<file path="config.mk">
export PLATFORM = ihp-sg13g2
export DESIGN_NAME = vector_list_sequencer
export DESIGN_NICKNAME = d
export VERILOG_FILES = /design/src/rtl/vector_list_sequencer.sv
export SDC_FILE = /design/constraint.sdc
export NUM_CORES = 1
export LEC_CHECK = 0
export BUFFER_PORTS_ARGS = -buffer_cell sg13g2_buf_2
export CAP_MARGIN = 20
export CORE_MARGIN = 22
export CORE_UTILIZATION = 55
export DETAILED_ROUTE_END_ITERATION = 8
export GPL_TIMING_DRIVEN = 0
export HOLD_SLACK_MARGIN = 0.06
export PLACE_DENSITY = 0.86
export SLEW_MARGIN = 10
export SYNTH_ARGS = -nofsm -noshare
export SYNTH_HDL_FRONTEND = slang
export SYNTH_SLANG_ARGS = --single-unit
</file>
<file path="constraint.sdc">
create_clock -name clk -period 3.4 [get_ports clk]
set_clock_uncertainty 0.05 [all_clocks]
set_input_delay 0 -clock clk [delete_from_list [all_inputs] [get_ports clk]]
set_output_delay 0 -clock clk [all_outputs]
set_load 0.03 [all_outputs]
</file>
<file path="src/rtl/vector_list_sequencer.sv">
// Vector display-list sequencer: fetches 18-bit words and drives X/Y DACs + beam.
// Ports: clk/rst_n, start/stop/loop_en/base_addr, rd_en/rd_addr/rd_data, x/y/beam/busy/frame_done.
module vector_list_sequencer #(
  parameter int ADDRESSWIDTH = 16,
  parameter int DATAWIDTH    = 18,
  parameter int OUT_WIDTH    = 8,
  parameter int CEASE_CYCLES = 2,
  parameter int DWELL_CYCLES = 4
) (
  input  logic                    clk,
  input  logic                    rst_n,
  input  logic                    start,
  input  logic                    stop,
  input  logic                    loop_en,
  input  logic [ADDRESSWIDTH-1:0] base_addr,
  output logic                    rd_en,
  output logic [ADDRESSWIDTH-1:0] rd_addr,
  input  logic [DATAWIDTH-1:0]    rd_data,
  output logic [OUT_WIDTH-1:0]    x_out,
  output logic [OUT_WIDTH-1:0]    y_out,
  output logic                    beam_en,
  output logic                    busy,
  output logic                    frame_done
);

  localparam int MAXC = (CEASE_CYCLES > DWELL_CYCLES)
                      ? CEASE_CYCLES : DWELL_CYCLES;
  localparam int CW = $clog2(MAXC + 1);

  typedef enum logic [2:0] {
    S_IDLE,
    S_FETCH,
    S_WAIT,
    S_DRAW,
    S_MOVE,
    S_ENDF
  } state_t;

  state_t                  state_q, state_d;
  logic [ADDRESSWIDTH-1:0] addr_q, addr_d;
  logic [CW-1:0]           cnt_q, cnt_d;
  logic [OUT_WIDTH-1:0]    x_d, y_d;
  logic [1:0]              op;
  logic [OUT_WIDTH-1:0]    wx, wy;

  assign op      = rd_data[DATAWIDTH-1 -: 2];
  assign wx      = rd_data[2*OUT_WIDTH-1:OUT_WIDTH];
  assign wy      = rd_data[OUT_WIDTH-1:0];
  assign rd_addr = addr_q;

  always_comb begin
    state_d = state_q;
    addr_d  = addr_q;
    cnt_d   = cnt_q;
    x_d     = x_out;
    y_d     = y_out;
    if (stop && state_q != S_IDLE) begin
      state_d = S_IDLE;
    end else begin
      unique case (state_q)
        S_IDLE: begin
          if (start && !stop) begin
            addr_d  = base_addr;
            state_d = S_FETCH;
          end
        end
        S_FETCH: state_d = S_WAIT;
        S_WAIT: begin
          unique case (op)
            2'b00: begin
              x_d     = wx;
              y_d     = wy;
              addr_d  = addr_q + ADDRESSWIDTH'(1);
              cnt_d   = CW'(DWELL_CYCLES - 1);
              state_d = S_DRAW;
            end
            2'b01: begin
              x_d     = wx;
              y_d     = wy;
              addr_d  = addr_q + ADDRESSWIDTH'(1);
              cnt_d   = CW'(CEASE_CYCLES - 1);
              state_d = S_MOVE;
            end
            2'b10: state_d = S_ENDF;
            2'b11: begin
              addr_d  = addr_q + ADDRESSWIDTH'(1);
              state_d = S_FETCH;
            end
            default: state_d = S_IDLE;
          endcase
        end
        S_DRAW, S_MOVE: begin
          if (cnt_q == '0) state_d = S_FETCH;
          else             cnt_d   = cnt_q - CW'(1);
        end
        S_ENDF: begin
          if (loop_en) begin
            addr_d  = base_addr;
            state_d = S_FETCH;
          end else begin
            state_d = S_IDLE;
          end
        end
        default: state_d = S_IDLE;
      endcase
    end
  end

  // Outputs are registered from the next state so they line up with it.
  always_ff @(posedge clk or negedge rst_n) begin
    if (!rst_n) begin
      state_q    <= S_IDLE;
      addr_q     <= '0;
      cnt_q      <= '0;
      x_out      <= '0;
      y_out      <= '0;
      rd_en      <= 1'b0;
      beam_en    <= 1'b0;
      busy       <= 1'b0;
      frame_done <= 1'b0;
    end else begin
      state_q    <= state_d;
      addr_q     <= addr_d;
      cnt_q      <= cnt_d;
      x_out      <= x_d;
      y_out      <= y_d;
      rd_en      <= (state_d == S_FETCH);
      beam_en    <= (state_d == S_DRAW);
      busy       <= (state_d != S_IDLE);
      frame_done <= (state_d == S_ENDF);
    end
  end

endmodule

</file>
==> results of run 1 <==
[worst max-delay path, delay by kind of cell, from the launching register on]
family / cells / cell delay, ns
buffers and inverters: 4 / 0.52
AO/OA/AOI/OAI: 2 / 0.24
AND/OR/NAND/NOR: 2 / 0.27
flip-flops: 1 / 0.27
[report_power, final]
| group | internal [uW] | switching (uW) | total (uW) |
|---|---|---|---|
| Clock | 102 | 111 | 214 |
| Sequential | 963 | 123 | 1090 |
| Combinational | 299 | 434 | 733 |
[layout by cell type (no fill, tap or decap), types with 3 or more instances in the layout]
cell	instances
buf_1	20
o21ai_1	21
a21oi_1	19
buf_4	10
dlygate4sd3_1	38
inv_1	20
dfrbpq_1	42
nand4_1	5
nor2_1	8
nand2_1	8
and2_1	5
a21o_1	5
nand3_1	13
buf_2	79
a22oi_1	12
nand2b_1	11
nor3_1	5
mux2_1	18
nor2b_1	7
and3_1	3
[per-layer routing]
layer | part of all wire (%) | vias up | global-route usage, % | wire length (um)
Metal1 | - | 1101 | - | -
Metal3 | 39 | 58 | 11.1 | 3800
Metal2 | 58 | 984 | 23.7 | 5730
Metal5 | 0 | - | 0 | 0
Metal4 | 3.2 | 0 | 0 | 310
[area by class of cell]
class	count	area (sq um)	area share, %
flip-flops and latches	42	2060	37.6
multi-input cells	153	1640	29.9
repair buffers	129	1420	25.8
clock buffers	9	131	2.38
plain buffers	11	129	2.35
inverters	14	76.2	1.39
clock inverters	6	32.7	0.596
[final timing paths]
path	from	end	slack, ns	cells after the start
max in group asynchronous	rst_n	rd_addr[3]$_DFFE_PN0P_	2.34	5
setup / recovery	state_q[1]$_DFF_PN0_	rd_addr[8]$_DFFE_PN0P_	1.91	8
hold / removal	loop_en	state_q[0]$_DFF_PN0_	0.10	4
hold reg to reg	rd_addr[5]$_DFFE_PN0P_	rd_addr[5]$_DFFE_PN0P_	0.26	2
min in group asynchronous	rst_n	rd_addr[5]$_DFFE_PN0P_	0.40	3
setup reg to reg	state_q[1]$_DFF_PN0_	rd_addr[8]$_DFFE_PN0P_	1.91	8
[flip-flops by register name, indices dropped and copies added (netlist names)]
register	cells
beam_en	1
x_out	8
cnt_q	3
y_out	8
busy	1
state_q	3
rd_addr	16
rd_en	1
frame_done	1
[kinds of logic after synthesis]
family,count (synthesis),synth area share (%)
and+or+nand+nor,76,18.6
xor gates and xnor gates,1,0.372
muxes,18,8.38
DFF,42,52.8
buffers and inverters,25,5.26
AOI/OAI and AO/OA,58,14.6
[metrics by stage]
stage / setup WS, ns / power, uW / std cells / hold slack, ns / utilization (%)
after floorplan: 2.18 / 1500 / 220 / 0.0165 / -
after global placement: 2.16 / 1750 / 294 / 0.138 / 65.4
after detailed placement: 1.97 / 1780 / 311 / 0.136 / 67.2
after CTS: 1.96 / 2030 / 364 / 0.0818 / 78.4
after global routing: 1.81 / 2120 / 364 / 0.117 / 78.4
final: 1.91 / 2030 / 364 / 0.103 / 78.4
==> results_dict.tcl, run 1 <==
set metrics [dict create \
    fin_tns_setup_ns 0 \
    ctsHoldBuffers 38 \
    die_w_um 128 \
    yosysSeqAreaShare_pct 52.8 \
    antenna_found_initial 0 \
    yosysMostFrequentCell "dfrbpq_1" \
    cts.htree.levels 3 \
    cellLeakagePower_uw 0.139 \
    place.port_buffers 74 \
    start_util_pct 55.8 \
    grt_max_degree 9 \
    std_cell_rows 22 \
    gp_congestion 0.504 \
    cts_buffers 9 \
    ys_warn_count 1 \
    nFillCells 287 \
    fin_crit_sh_pct 43.8 \
    antenna_cells 0 \
    die-area_sq_um 16400 \
    path_clk_slew_ns 0.05 \
    avgSynthCellArea_sq_um 17.7 \
    area_growth_pct 40.5 \
    finalMaxSlewViolations 0 \
    floorplan.core_area_sq_um 6990 \
    drv_fanout 0 \
    max-vdd-ir-drop_mv 1.90 \
    synth_commonest_cells "dfrbpq_1 (42), o21ai_1 (21), a21oi_1 (19)" \
    grt_pass1_vias 2136 \
    crit_path_top_delay_cell "dfrbpq_1" \
    crit_top_cell "buf_1" \
    synth_top_cell_by_area "dfrbpq_1" \
    clockBufferDepth 2 \
    tightest_slew_ns 0.271 \
    powerDensity_nw_per_um2 371 \
    ant_nets 0 \
    cts_tree "built" \
    drt-initial-drc-count 123 \
    root_buffer "buf_4" \
    clock-sinks 42 \
    well_tap_count 0 \
    fin_nets 399 \
    synth_top_area_share_pct 52.8 \
    hold_class "in -> reg" \
    insertion_delay_ns 0.23 \
    rsz0062_at_grt "no" \
    endpoint_kind "flop" \
    drv_cap 0 \
    postLayoutCellArea_sq_um 5480 \
    fmax_mhz 671 \
    crit_required_ns 3.44 \
    wl_per_cell_um 27.0 \
    worstSetupPathType "reg -> reg" \
    vias 2143 \
    cp_max_fo 8 \
    outcome "completed" \
    dpl-instance-area_sq_um 4690 \
    grt_usage_pct 8.28 \
    synth.ff_latch_count 42 \
    setup_viol 0 \
    synthesis.nets 259 \
    post-cts-setup-buffers 0 \
    worst_setup_path_start_kind "flop" \
    avgViaCountPerCell 5.89 \
    grt_pass1_wl_mm 14.8 \
    drc_errors 0 \
    hpwl_mm 6.87 \
    post_cts_resized 0 \
    synth_flop_cell "dfrbpq_1" \
    period_needed_ns 1.49 \
    worstPathArrival_ns 1.53 \
    crit_chain "nor2b_1 -> nand2b_1 -> buf_2 -> buf_1 -> buf_1 -> buf_1 -> o21ai_1 -> a22oi_1" \
    final_hold_viol_count 0 \
    cpPeakStageDelay_ns 0.27 \
    dr.pass1.iters 4 \
    syn-cell-area_sq_um 3900 \
    synthCells 220 \
    grt_overflow 0 \
    die_h_um 128 \
    synth.distinct_cells 30 \
    ios 75 \
    routed_wl_mm 9.83 \
    drive_above_1_share_pct 25.8 \
    synthTopCellsByArea "dfrbpq_1 (53%), mux2_1 (8.4%), o21ai_1 (4.9%)" \
    relSlewSlack_pct 89.2 \
]
No activity file was read; power rests on OpenSTA's default activity.
==> inputs of run 2 (changes only) <==
- CORE_UTILIZATION: 55 -> 52
- PLACE_DENSITY: 0.86 -> 0.82
- clock period: 3.4 -> 1.5 ns (I/O delays scaled with it)
==> run 2 against run 1 <==
- final area rose by 0.27%
- critical path type is now in -> reg
- largest power group unchanged
- highest routed layer is now Metal5
- global-route usage fell by 0.18 points
- largest cell class unchanged
- setup slack got worse by 1.9 ns
- non-clock buffer count rose by 2
- count of clock-buffer cells in the layout did not move
==> results_dict.tcl, run 2 (synthesized netlist as in run 1, its figures left out) <==
set metrics [dict create \
    outcome "completed" \
    postLayoutCellArea_sq_um 5490 \
    cts_buffers 9 \
    drc_errors 0 \
    powerDensity_nw_per_um2 841 \
    insertion_delay_ns 0.23 \
    grt_usage_pct 8.10 \
    endpoint_kind "flop" \
    die_w_um 131 \
    place_inst 311 \
    power_switching_uw 1520 \
    drv_fanout 0 \
    worst_setup_path_start_kind "input port" \
    p_comb_share_pct 36.4 \
    avgViaCountPerCell 6.11 \
    setup_viol 0 \
    die_h_um 131 \
    whs_ns 0.0740 \
    final_cell_mix "buf_2 (81), dfrbpq_1 (41), dlygate4sd3_1 (37), o21ai_1 (21), buf_1 (21)" \
    grt_overflow 0 \
    hpwl_mm 7.04 \
    area_growth_pct 40.9 \
    cp_max_fo 4 \
    grt_max_degree 9 \
    mostFrequentLayoutCell "buf_2" \
    root_buffer "buf_4" \
    ios 75 \
    vias 2235 \
    pwr-share-clk_pct 10.6 \
    final_hold_viol_count 0 \
    gp_congestion 0.534 \
    fmax_mhz 689 \
    path_clk_slew_ns 0.04 \
    largest_reg_flops 16 \
    period_needed_ns 1.45 \
    start_util_pct 54.3 \
    die-area_sq_um 17100 \
    worstSetupPathType "in -> reg" \
    clock-sinks 42 \
    finalMaxSlewViolations 0 \
    routed_wl_mm 10.2 \
    p_seq_share_pct 53.0 \
    dr.pass1.iters 4 \
    well_tap_count 0 \
    cellLeakagePower_uw 0.151 \
    drive_above_1_share_pct 26.8 \
    antenna_found_initial 0 \
    stdcell_count 366 \
    place.port_buffers 74 \
    grt_pass1_wl_mm 15.5 \
    antenna_cells 0 \
    crit_required_ns 1.56 \
    fin_crit_sh_pct 96.7 \
    floorplan.core_area_sq_um 7190 \
    netSwitchingFraction_pct 32.9 \
    wl_per_cell_um 27.8 \
    drv_cap 0 \
    relSlewSlack_pct 90.4 \
    clockBufferDepth 2 \
    ant_nets 0 \
    drt-initial-drc-count 260 \
    cts_tree "built" \
    worstPathArrival_ns 1.51 \
    max-vdd-ir-drop_mv 7.17 \
    cts.htree.levels 3 \
    dpl-instance-area_sq_um 4690 \
    std_cell_rows 22 \
    grt_pass1_vias 2260 \
    fin_nets 401 \
    hold_class "in -> reg" \
    tightest_slew_ns 0.241 \
    intPower_uw 3100 \
]
-- run 2: cell count changes in the layout (fill, tap and decap cells not counted) --
cell,previous run,this run
nor2b_1,7,6
dlygate4sd3_1,38,37
nor2b_2,0,1
dfrbpq_1,42,41
dfrbpq_2,0,1
buf_2,79,81
buf_1,20,21
-- run 2: worst max-delay path, stage by stage --
cell           delay [ns]
dlygate4sd3_1        0.34
buf_2                0.09
xor2_1               0.09
dlygate4sd3_1        0.37
a22oi_1              0.08
nor3_1               0.13
dlygate4sd3_1        0.40
-- run 2: final timing paths --
kind	slack, ns	endpoint	from	cells after the start
min in group asynchronous	0.44	rd_addr[6]$_DFFE_PN0P_	rst_n	3
min reg2reg	0.25	rd_addr[12]$_DFFE_PN0P_	rd_addr[12]$_DFFE_PN0P_	2
max reg2reg	0.07	rd_addr[7]$_DFFE_PN0P_	state_q[2]$_DFF_PN0_	7
max	0.05	state_q[2]$_DFF_PN0_	rd_data[16]	7
max in group asynchronous	0.46	x_out[1]$_DFFE_PN0P_	rst_n	5
min	0.07	cnt_q[1]$_DFFE_PN0P_	rd_data[17]	4
-- run 2: cell type report --
class	count	area (sq um)
timing repair buffer	131	1420
clock inverter	6	32.7
inverter	14	76.2
sequential	42	2060
fill	298	1690
multi-input combinational	153	1640
clock buffer	9	131
buffer	11	129
-- run 2: repair_timing --
item                                    in CTS  in global routing
resized for setup                            0                  4
endpoints found under the setup margin       0                 10
hold buffers                                36                  1
setup buffers                                0                  3
endpoints found under the hold margin       37                  1
-- run 2: routing by layer --
layer   GRT usage (%)  vias up  wire length [um]
Metal1              -     1103                 -
Metal5              0        -                14
Metal2           22.4     1038              5680
Metal4          0.406        4               534
Metal3           11.1       90              3960
-- run 2: per-stage QoR --
step                setup TNS [ns]  worst slack [ns]  utilization [%]  total power [uW]
floorplan                        0             0.281                -              3400
global placement                 0             0.249             63.6              3950
detailed placement               0            0.0495             65.3              4040
CTS                              0            0.0331             75.8              4600
global route               -0.0119           -0.0101             76.4              4830
finish                           0            0.0488             76.4              4620
-- run 2: power by group through the flow --
| stage | sequential, uW | clock, uW | combinational (uW) |
|---|---|---|---|
| 6_report | 2450 | 491 | 1680 |
| 5_1_grt | 2490 | 541 | 1800 |
| 4_1_cts | 2440 | 498 | 1660 |
| 3_5_place_dp | 2450 | 0 | 1580 |
| 3_3_place_gp | 2430 | 0 | 1530 |
| 2_1_floorplan | 2800 | 0 | 603 |
==> inputs of run 3 (changes only) <==
- RECOVER_POWER: unset -> 100
==> run 3 against run 2 <==
- routed wire length fell by 1.3%
- first-iteration DRC count rose by 7.3%
- clock power barely moved
- flip-flop and latch count did not move
- setup slack barely moved
- fmax barely moved
- final area fell by 1.4%
- largest power group unchanged
==> results_dict.tcl, run 3 (synthesized netlist as in run 1, its figures left out) <==
set metrics [dict create \
    outcome "completed" \
    drv_fanout 0 \
    setup_viol 0 \
    cellLeakagePower_uw 0.150 \
    grt_pass1_vias 2260 \
    die-area_sq_um 17100 \
    tightest_slew_ns 0.249 \
    clockBufferDepth 2 \
    crit_family "buffers and inverters" \
    vias 2247 \
    final_cell_mix "buf_1 (59), buf_2 (44), dfrbpq_1 (41), dlygate4sd3_1 (37), o21ai_1 (21)" \
    ant_nets 0 \
    nFillCells 325 \
    grt_overflow 0 \
    relSlewSlack_pct 90.1 \
    ios 75 \
    crit_buf_inv 4 \
    dpl-instance-area_sq_um 4690 \
    endpoint_kind "flop" \
    path_clk_slew_ns 0.04 \
    largest_reg_flops 16 \
    period_needed_ns 1.45 \
    crit_required_ns 1.56 \
    place.port_buffers 74 \
    routed_wl_mm 10.1 \
    wl_per_cell_um 27.5 \
    drive_above_1_share_pct 16.4 \
    max-vdd-ir-drop_mv 7.43 \
    insertion_delay_ns 0.23 \
    worstSetupPathType "in -> reg" \
    well_tap_count 0 \
    drc_errors 0 \
    floorplan.core_area_sq_um 7190 \
    worst_setup_path_start_kind "input port" \
    root_buffer "buf_4" \
    area_growth_pct 38.9 \
    antenna_cells 0 \
    cp_max_fo 4 \
    start_util_pct 54.3 \
    die_h_um 131 \
    die_w_um 131 \
    clock-sinks 42 \
    crit_top_cell "dlygate4sd3_1" \
    finalMaxSlewViolations 0 \
    avgViaCountPerCell 6.14 \
    fin_nets 401 \
    hpwl_mm 7.04 \
    gp_congestion 0.534 \
    dr.pass1.iters 4 \
    cpPeakStageDelay_ns 0.40 \
    hold_class "in -> reg" \
    cts_buffers 9 \
    crit_chain "dlygate4sd3_1 -> buf_2 -> xor2_1 -> dlygate4sd3_1 -> a22oi_1 -> nor3_1 -> dlygate4sd3_1" \
    drt-initial-drc-count 279 \
    drv_cap 0 \
    grt_max_degree 9 \
    whs_ns 0.0767 \
    fmax_mhz 689 \
    worstPathArrival_ns 1.51 \
    cts_tree "built" \
    final_hold_viol_count 0 \
    fin_crit_sh_pct 96.7 \
    postLayoutCellArea_sq_um 5420 \
    antenna_found_initial 0 \
    grt_usage_pct 8.10 \
    powerDensity_nw_per_um2 834 \
    cts.htree.levels 3 \
    std_cell_rows 22 \
    grt_pass1_wl_mm 15.5 \
    mostFrequentLayoutCell "buf_1" \
    crit_path_top_delay_cell "dlygate4sd3_1" \
]
## run 3: cell count changes in the layout (fill, tap and decap cells not counted)
cell,change
buf_1,+38
buf_4,-1
buf_2,-37
## run 3: timing repair
item                       in CTS  in global routing
setup buffers                   0                  3
hold buffers                   36                  1
resized for setup               0                  4
hold endpoints to repair       37                  1
setup endpoints to repair       0                 10
## run 3: layout make-up
class                      count  area, sq um  share of cell area (%)
clock inverter                 6         32.7                   0.603
buffer                        11          120                    2.21
multi-input combinational    153         1640                    30.3
sequential                    42         2060                    38.0
clock buffer                   9          131                    2.41
inverter                      14         76.2                    1.41
timing repair buffer         131         1360                    25.1
## run 3: power by group
part	internal [uW]	total (uW)	switching [uW]
combinational	592	1590	995
clock	232	493	261
sequential	2180	2440	255
total	3010	4520	1510
## run 3: per-stage QoR
| stage | TNS [ns] | total power [uW] | cells | utilization, % | setup WS (ns) |
|---|---|---|---|---|---|
| global placement | 0 | 3950 | 294 | 63.6 | 0.249 |
| finish | 0 | 4520 | 366 | 75.4 | 0.0490 |
| global route | -0.0119 | 4730 | 366 | 75.4 | -0.0101 |
| detailed placement | 0 | 4040 | 311 | 65.3 | 0.0495 |
| floorplan | 0 | 3400 | 220 | - | 0.281 |
| CTS | 0 | 4600 | 362 | 75.8 | 0.0331 |
## run 3: path summary, 6_finish.rpt
kind	cells after the start	endpoint	slack (ns)	from
min in group asynchronous	3	rd_addr[6]$_DFFE_PN0P_	0.43	rst_n
min reg2reg	2	rd_addr[12]$_DFFE_PN0P_	0.25	rd_addr[12]$_DFFE_PN0P_
max in group asynchronous	5	x_out[1]$_DFFE_PN0P_	0.47	rst_n
max reg2reg	7	rd_addr[7]$_DFFE_PN0P_	0.08	state_q[2]$_DFF_PN0_
max	7	state_q[2]$_DFF_PN0_	0.05	rd_data[16]
min	4	cnt_q[1]$_DFFE_PN0P_	0.08	rd_data[17]
## run 3: worst register-to-register path: cells and delay by family, from the launching register on
family / cells / stage delay (ns)
buffers and inverters: 2 / 0.33
AND/OR/NAND/NOR: 2 / 0.25
flip-flops: 1 / 0.27
AO/OA/AOI/OAI: 3 / 0.40
## run 3: per-layer routing
layer / GRT usage, % / up-vias / routed length (um)
Metal5: 0 / - / 0
Metal4: 0.406 / 0 / 678
Metal3: 11.1 / 110 / 3920
Metal2: 22.4 / 1035 / 5460
Metal1: - / 1102 / -
